## src/rtl/rb_bin_expander.sv

```systemverilog
// Spreads one vector of per-RB values across a full FFT bin frame.
// Load phase captures NUM_RB words; emit phase streams FFT_LEN bins with guard/DC fill.
module rb_bin_expander #(
    parameter int FFT_LEN     = 1024,
    parameter int NUM_RB      = 50,
    parameter int BINS_PER_RB = 12,
    parameter int FIRST_BIN   = 212,
    parameter int SKIP_DC     = 1
) (
    input  logic        clk,
    input  logic        reset,
    input  logic [31:0] i_tdata,
    input  logic        i_tlast,
    input  logic        i_tvalid,
    output logic        i_tready,
    input  logic [31:0] fill_value,
    output logic [31:0] o_tdata,
    output logic        o_tlast,
    output logic        o_tvalid,
    input  logic        o_tready,
    output logic        o_err
);

    localparam int BW  = (FFT_LEN > 1) ? $clog2(FFT_LEN) : 1;
    localparam int RBW = (NUM_RB > 1) ? $clog2(NUM_RB) : 1;
    localparam int SBW = (BINS_PER_RB > 1) ? $clog2(BINS_PER_RB) : 1;

    localparam int unsigned DC       = FFT_LEN / 2;
    localparam int unsigned FB       = FIRST_BIN;
    localparam int unsigned SPAN_END = FIRST_BIN + NUM_RB * BINS_PER_RB;

    localparam logic [BW-1:0]  LAST_BIN = BW'(FFT_LEN - 1);
    localparam logic [RBW-1:0] RB_LAST  = RBW'(NUM_RB - 1);
    localparam logic [SBW-1:0] SB_LAST  = SBW'(BINS_PER_RB - 1);

    typedef enum logic {S_LOAD, S_EMIT} state_t;

    // With DC skipping the upper half of the span is shifted up by one bin
    function automatic logic bin_active(input logic [BW-1:0] b);
        int unsigned bi;
        bi = int'(b);
        if (SKIP_DC != 0)
            bin_active = (bi != DC) &&
                         (((bi >= FB) && (bi < DC)) || ((bi > DC) && (bi <= SPAN_END)));
        else
            bin_active = (bi >= FB) && (bi < SPAN_END);
    endfunction

    state_t          state_reg, state_next;
    logic [31:0]     rb_mem [NUM_RB];
    logic [31:0]     fill_reg, fill_next;
    logic [BW-1:0]   bin_reg, bin_next;
    logic [SBW-1:0]  sub_reg, sub_next;
    logic [RBW-1:0]  rb_reg, rb_next;
    logic            act_reg, act_next;
    logic [RBW-1:0]  wr_idx_reg, wr_idx_next;
    logic            wr_full_reg, wr_full_next;
    logic            ovf_reg, ovf_next;
    logic            i_tready_reg;
    logic [31:0]     o_tdata_reg, tdata_next;
    logic            o_tlast_reg, tlast_next;
    logic            o_tvalid_reg, tvalid_next;
    logic            o_err_reg, err_next;

    logic            in_hs, out_hs, wr_en, present;
    logic [BW-1:0]   pres_bin;
    logic [RBW-1:0]  pres_rb;
    logic [31:0]     pres_fill;

    assign in_hs  = i_tready_reg & i_tvalid;
    assign out_hs = o_tvalid_reg & o_tready;

    always_comb begin
        state_next   = state_reg;
        fill_next    = fill_reg;
        bin_next     = bin_reg;
        sub_next     = sub_reg;
        rb_next      = rb_reg;
        act_next     = act_reg;
        wr_idx_next  = wr_idx_reg;
        wr_full_next = wr_full_reg;
        ovf_next     = ovf_reg;
        tdata_next   = o_tdata_reg;
        tlast_next   = o_tlast_reg;
        tvalid_next  = o_tvalid_reg;
        err_next     = 1'b0;
        wr_en        = 1'b0;
        present      = 1'b0;
        pres_bin     = '0;
        pres_rb      = '0;
        pres_fill    = fill_reg;

        unique case (state_reg)
            S_LOAD: begin
                if (in_hs) begin
                    if (!wr_full_reg) begin
                        wr_en = 1'b1;
                        if (wr_idx_reg == RB_LAST)
                            wr_full_next = 1'b1;
                        else
                            wr_idx_next = wr_idx_reg + RBW'(1);
                    end else if (!ovf_reg) begin
                        ovf_next = 1'b1;
                        err_next = 1'b1;
                    end
                    if (i_tlast) begin
                        if (!wr_full_reg && (wr_idx_reg != RB_LAST))
                            err_next = 1'b1;
                        wr_idx_next  = '0;
                        wr_full_next = 1'b0;
                        ovf_next     = 1'b0;
                        state_next   = S_EMIT;
                        bin_next     = '0;
                        sub_next     = '0;
                        rb_next      = '0;
                        fill_next    = fill_value;
                        pres_fill    = fill_value;
                        present      = 1'b1;
                    end
                end
            end
            S_EMIT: begin
                if (out_hs) begin
                    if (bin_reg == LAST_BIN) begin
                        state_next  = S_LOAD;
                        tvalid_next = 1'b0;
                        tlast_next  = 1'b0;
                        act_next    = 1'b0;
                    end else begin
                        // RB counters only move past bins that carried an RB value
                        if (act_reg) begin
                            if (sub_reg == SB_LAST) begin
                                sub_next = '0;
                                if (rb_reg != RB_LAST)
                                    rb_next = rb_reg + RBW'(1);
                            end else begin
                                sub_next = sub_reg + SBW'(1);
                            end
                        end
                        bin_next = bin_reg + BW'(1);
                        pres_bin = bin_reg + BW'(1);
                        pres_rb  = rb_next;
                        present  = 1'b1;
                    end
                end
            end
            default: state_next = S_LOAD;
        endcase

        if (present) begin
            act_next    = bin_active(pres_bin);
            tvalid_next = 1'b1;
            tlast_next  = (pres_bin == LAST_BIN);
            // Forward the word being written this cycle so bin 0 can use the final RB
            if (act_next)
                tdata_next = (wr_en && (wr_idx_reg == pres_rb)) ? i_tdata : rb_mem[pres_rb];
            else
                tdata_next = pres_fill;
        end
    end

    always_ff @(posedge clk or negedge reset) begin
        if (!reset) begin
            state_reg    <= S_LOAD;
            fill_reg     <= '0;
            bin_reg      <= '0;
            sub_reg      <= '0;
            rb_reg       <= '0;
            act_reg      <= 1'b0;
            wr_idx_reg   <= '0;
            wr_full_reg  <= 1'b0;
            ovf_reg      <= 1'b0;
            i_tready_reg <= 1'b0;
            o_tdata_reg  <= '0;
            o_tlast_reg  <= 1'b0;
            o_tvalid_reg <= 1'b0;
            o_err_reg    <= 1'b0;
        end else begin
            state_reg    <= state_next;
            fill_reg     <= fill_next;
            bin_reg      <= bin_next;
            sub_reg      <= sub_next;
            rb_reg       <= rb_next;
            act_reg      <= act_next;
            wr_idx_reg   <= wr_idx_next;
            wr_full_reg  <= wr_full_next;
            ovf_reg      <= ovf_next;
            i_tready_reg <= (state_next == S_LOAD);
            o_tdata_reg  <= tdata_next;
            o_tlast_reg  <= tlast_next;
            o_tvalid_reg <= tvalid_next;
            o_err_reg    <= err_next;
        end
    end

    always_ff @(posedge clk or negedge reset) begin
        if (!reset) begin
            for (int i = 0; i < NUM_RB; i++)
                rb_mem[i] <= '0;
        end else if (wr_en) begin
            rb_mem[wr_idx_reg] <= i_tdata;
        end
    end

    assign i_tready = i_tready_reg;
    assign o_tdata  = o_tdata_reg;
    assign o_tlast  = o_tlast_reg;
    assign o_tvalid = o_tvalid_reg;
    assign o_err    = o_err_reg;

endmodule

```

## config.mk

```make
export PLATFORM = asap7
export DESIGN_NAME = rb_bin_expander
export DESIGN_NICKNAME = d
export VERILOG_FILES = /design/src/rtl/rb_bin_expander.sv
export SDC_FILE = /design/constraint.sdc
export NUM_CORES = 2
export LEC_CHECK = 0
export BUFFER_PORTS_ARGS = -buffer_cell BUFx2_ASAP7_75t_R
export CAP_MARGIN = 10
export CORE_MARGIN = 1
export CORE_UTILIZATION = 51
export CORNER = BC
export CTS_BUF_LIST = BUFx16f_ASAP7_75t_R
export CTS_CLUSTER_SIZE = 8
export DETAILED_ROUTE_END_ITERATION = 8
export GPL_TIMING_DRIVEN = 1
export PLACE_DENSITY = 0.69
export SYNTH_ARGS = -nofsm -noshare
export SYNTH_HDL_FRONTEND = slang
export SYNTH_SLANG_ARGS = --single-unit
```

## constraint.sdc

```tcl
# times in ps, capacitances in fF
create_clock -name clk -period 370 [get_ports clk]
set_input_delay 92.5 -clock clk [delete_from_list [all_inputs] [get_ports clk]]
set_output_delay 92.5 -clock clk [all_outputs]
set_load 5 [all_outputs]
```

# == Word-level counts from Yosys, hierarchy flattened ==
# Cells that the tools add are included.
# op_classes
mux,67
eq_ne,15
order_cmp,7
n_addsub,4
reduce_logical,18
bitwise_logic,6
# ops
cell,count
$bwmux 1600,1
$mux 32,8
$bmux 32 s6,1
$demux 32 s6,1
$mux 6,13
$mux 10,7
$mux 1,25
$mux 4,6
$eq 10x10->1 const B,2
$pmux 10 s2,1
$ge 7x7->1 const B,2
$not 6->7,2
$add 6x1->6 const B,2
$ne 6x6->1 const B,2
$pmux 6 s2,1
$add 10x1->10 const B,1
$ge 10x8->1 const B,1
$gt 10x10->1 const B,1
$le 10x10->1 const B,1
$lt 10x10->1 const B,1
$ne 10x10->1 const B,1
$ne 2x2->1 const B,5
$pmux 4 s2,1
$reduce_and 4->1,2
other kinds (16),29
# totals
out_inout_bits,36
reg_bits,1698
in_bits,69
wordCells,181

# == Depth between registers and ports, before layout ==
# logic_depth
ltp_word,13
depth_mapped,16
mapped_depth_nobuf,10

# == Worst setup path before layout ==
# No wires, ideal clock.
# synth_timing
path_type,reg-to-reg
startpoint,register rb_reg[0]
endpoint,"register o_tdata_reg[18], in the netlist o_tdata[18]"
path_buffers,3
path_slack_ps,16.0
arrival_time_ps,338.3
period_less_slack_ps,354.0
setup_ps,15.7
path_stages_with_launch,14
required_time_ps,354.3
cell_sequence,DFFASRHQNx1 -> BUFx2 -> OR4x1 -> OR5x1 -> XOR2x2 -> NAND2x1 -> OR3x1 -> BUFx6f -> BUFx6f -> OR3x1 -> OA211x2 -> AO221x1 -> OA211x2 -> OAI22x1
# synth_via
elab_chain_len,13
elab_cells_between_ends,16
classes_between,add/sub: 1; eq/ne: 2; mux: 11; bitwise: 1; reduce/logical: 1
# synth_rtl
element,line_no,source
start: declaration,54,"logic [RBW-1:0] rb_reg, rb_next;"
start signal: assignment,183,rb_reg <= rb_next;
$add 6x1->6 or $ne 6x6->1 (tied branches),"135, 134",
$mux 6,134,if (rb_reg != RB_LAST)
$mux 6,132,if (sub_reg == SB_LAST) begin
$mux 6 *,131,if (act_reg) begin
$mux 6 *,124,if (bin_reg == LAST_BIN) begin
$mux 6 *,123,if (out_hs) begin
$mux 6 *,93,unique case (state_reg)
$not 6->7 (not written as such),156,tdata_next = (wr_en && (wr_idx_reg == pres_rb)) ? i_tdata : rb_mem[pres_rb];
$bmux 32 s6,156,
$mux 32 (not written as such) (2 in series),156,
$mux 32 *,156,
$mux 32 *,155,if (act_next)
end signal: assignment,189,o_tdata_reg <= tdata_next;
end: declaration,60,"logic [31:0] o_tdata_reg, tdata_next;"
# Every way passes the cells marked *; elsewhere a longest branch is shown, timed or not. The select of a mux whose other input is x is not followed.
# A chain may end at the register's enable or synchronous reset.

# == Worst setup path in the final report ==
# layout_timing
startpoint,register sub_reg[1]
endpoint,"register o_tdata_reg[25], in the netlist o_tdata[25]"
# layout_via
elab_chain_len,12
elab_cells_between_ends,14
classes_between,eq/ne: 2; mux: 10; bitwise: 1; reduce/logical: 1
# layout_rtl
element,line_no,source
start: declaration,53,"logic [SBW-1:0] sub_reg, sub_next;"
start signal: assignment,182,sub_reg <= sub_next;
$eq 4x4->1 *,132,
$mux 6 *,132,
$mux 6 *,131,
$mux 6 *,124,
$mux 6 *,123,
$mux 6 *,93,
$not 6->7 (not written as such),156,
$bmux 32 s6,156,
$mux 32 (not written as such) (2 in series),156,
$mux 32 *,156,
$mux 32 *,155,
# Marks and branches as above.

==> impl_metrics.ini <==
[run_status]
outcome = finished, violations left
failed_checks = setup timing

[synthesis]
synth_cells = 8185
synthTopCellsByArea = DFFASRHQNx1 (52%), AO21x1 (13%), NOR2x1 (9.4%)
yosysUniqueCellTypes = 41
yosys_warnings = 1
synthesis.area_um2 = 1240
ys_async_sr_fraction = 1.00
seq_area_frac_synth = 0.518
synth-main-ff-cell = DFFASRHQNx1
synth_seq_cells = 1698
synth_top_area_frac = 0.518
avgSynthCellArea_um2 = 0.152
yosysTopAreaCell = DFFASRHQNx1

[power]
clockPowerShare = 0.582
power_density_nw_per_um2 = 10700
p_int_mw = 11.8
combPwrFrac = 0.032
power.leakage_nw = 900
pwr-share-seq = 0.386
power.switching_mw = 3.62
sw_frac_of_total = 0.235
ir_drop_uv = 6690

[placed_design]
portBuffers = 104
hpwl_mm = 25.1
gp_congestion = 0.636

[global_route]
grt_remaining_overflow = 0
track_usage = 0.165
first_global_vias = 79800
grt_pass1_wl_mm = 53.2
grt_max_degree = 88

[clocking]
cts.path.max_buffers = 3
cts_inserted_buffers = 230
cts_max_level = 4
clock_latency_ps = 99
cts-root-buf = BUFx16f
clk_pin_slew_worst_paths_ps = 8
cts_tree = done
clkSinkCount = 1698

[timing]
worstMarginPinSlew_ps = 305
hold_ws_ps = 16.1
hold_violations = 0
rsz0062_at_grt = yes
slew_viol_final = 0
max_freq_mhz = 2500
finalClockSkew_ps = 16.3
min_period_ps = 400
fin_crit_sh = 1.08
finalSetupViolCount = 32
worst_slack_ps = -29.9
max-slew-margin-rel = 0.0457

[detailed_routing]
drcViolationCount = 0
vias = 95000
routed_wl_mm = 37.6
first_pass_iters = 6
routedWlPerCell_um = 3.57
drt_iter0_markers = 3247
ant_nets = 0
viasPerCell = 9.04

[finish]
largest_reg_flops = 1600
num-fill-cells = 11600
fin_util = 0.592
drive_above_1_share = 0.195
diodes = 0
fin_nets = 10100
syn_to_final_growth_pct = 15.4

[floorplan]
start_util = 0.513
rows = 182
coreArea_um2 = 2420
io_pins = 105
die_width_um = 51.4
die-height_um = 51.4
dieArea_um2 = 2640

[setup_path]
start_kind = flop
path_max_fanout = 34
end_kind = flop
cp_data_arrival_time_ps = 467
critPathKind = reg -> reg
cp_data_required_time_ps = 437

[worst_hold_path]
hp-class = in -> reg

[job]
drv_cap = 0
[final timing paths]
kind	cells past startpoint	startpoint	endpoint	slack [ps]
hold reg to reg	1	o_tdata[20]	o_tdata[20]	39
setup / recovery	15	sub_reg[1]	o_tdata[25]	-30
max in group asynchronous	4	reset	rb_mem[317]	193
setup reg to reg	15	sub_reg[1]	o_tdata[25]	-30
hold / removal	2	fill_value[2]	fill_reg[2]	16
min in group asynchronous	3	reset	rb_mem[403]	35
[cells in the final DEF (no fill, tap or decap), types with 5 or more instances in the layout]
cell type / synthesis / layout
AO21x1: 1827 / 1825
DFFASRHQNx1: 1698 / 1698
TIEHIx1: 1 / 1698
NOR2x1: 1333 / 1332
BUFx3: 23 / 434
AO221x1: 408 / 407
AND3x1: 404 / 401
OA21x2: 378 / 378
NAND2x1: 338 / 329
BUFx16f: 0 / 232
BUFx6f: 4 / 223
AND2x2: 206 / 206
OA211x2: 203 / 203
BUFx2: 875 / 128
OR3x1: 118 / 114
AO32x1: 71 / 71
INVx1: 69 / 69
OAI21x1: 53 / 53
OA22x2: 33 / 33
BUFx12f: 0 / 28
AND4x1: 30 / 27
OAI22x1: 27 / 27
OR2x2: 15 / 15
OR4x1: 11 / 11
NAND2x2: 2 / 11
AO22x1: 9 / 9
AO31x2: 8 / 8
BUFx4f: 1 / 8
AOI21x1: 7 / 7
OA222x2: 6 / 6
AOI211x1: 5 / 5
INVx8: 0 / 5
[kinds of logic after synthesis]
logic type             count (synthesis)  synth area share
AO/OA/AOI/OAI                       3040             0.251
XOR/XNOR                               6          0.000774
buffers and inverters                972            0.0559
flip-flops                          1698             0.518
other                                  1         0.0000352
AND/OR/NAND/NOR                     2468             0.175
[power groups by stage]
stage	Combinational [mW]	Sequential (mW)	Clock (mW)
floorplan	0.275	6.04	0
global placement	0.475	6.04	0
detailed placement	0.477	6.04	0
CTS	0.484	5.94	8.96
global route	0.528	5.94	9.22
finish	0.498	5.94	8.96
[layer usage]
metal / track usage / up-vias / wire, µm
M7: 0 / - / 0
M6: 0.00132 / 0 / 100
M5: 0.0220 / 63 / 718
M4: 0.0745 / 795 / 7560
M3: 0.321 / 10100 / 17600
M2: 0.397 / 53500 / 11600
M1: - / 30500 / -
[cell usage after synthesis (all sizes together), types with 27 or more instances]
library cell	number
BUF	903
OAI21	53
AND4	30
OA22	33
AND3	405
OR3	119
NAND2	340
AO221	408
OA21	378
INV	69
AND2	207
AO21	1827
DFFASRHQN	1698
OA211	203
AO32	71
NOR2	1333
OAI22	27
[through the flow]
stage	instance area [µm²]	power (mW)	worst slack [ps]	TNS, ps	std cells
floorplan	1320	6.31	16.0	0	9882
global placement	1340	6.51	-30.9	-672	10200
detailed placement	1340	6.52	-33.9	-713	10200
CTS	1430	15.4	-7.04	-102	10500
global route	1430	15.7	-25.8	-594	10500
finish	1430	15.4	-29.9	-547	10500
[cell type report]
class | count | area [µm²] | area share
Clock buffer | 232 | 74.4 | 0.0519
Clock inverter | 13 | 3.95 | 0.00276
Inverter | 69 | 3.02 | 0.00210
Multi-Input combinational cell | 5514 | 531 | 0.370
Sequential cell | 1698 | 644 | 0.449
Tap cell | 456 | 13.3 | 0.00927
Tie cell | 1698 | 74.3 | 0.0518
Timing Repair Buffer | 830 | 90.4 | 0.0631
[critical path, stage by stage (launching register included)]
cell,delay (ps)
DFFASRHQNx1,53
OR2x2,28
BUFx6f,14
BUFx3,12
OA31x2,16
AO31x2,23
BUFx6f,19
BUFx12f,17
BUFx12f,15
BUFx3,37
AND3x1,18
AO21x1,18
AO21x1,18
AND4x1,16
OA211x2,23
OAI22x1,10
[repair_timing]
item,in CTS,in global routing
resized for setup,49,37
cloned,3,4
pin swaps,49,25
hold endpoints to repair,33,0
endpoints found under the setup margin,31,32
hold buffers,25,0
setup buffers,32,5
(Power assumes the default switching activity.)
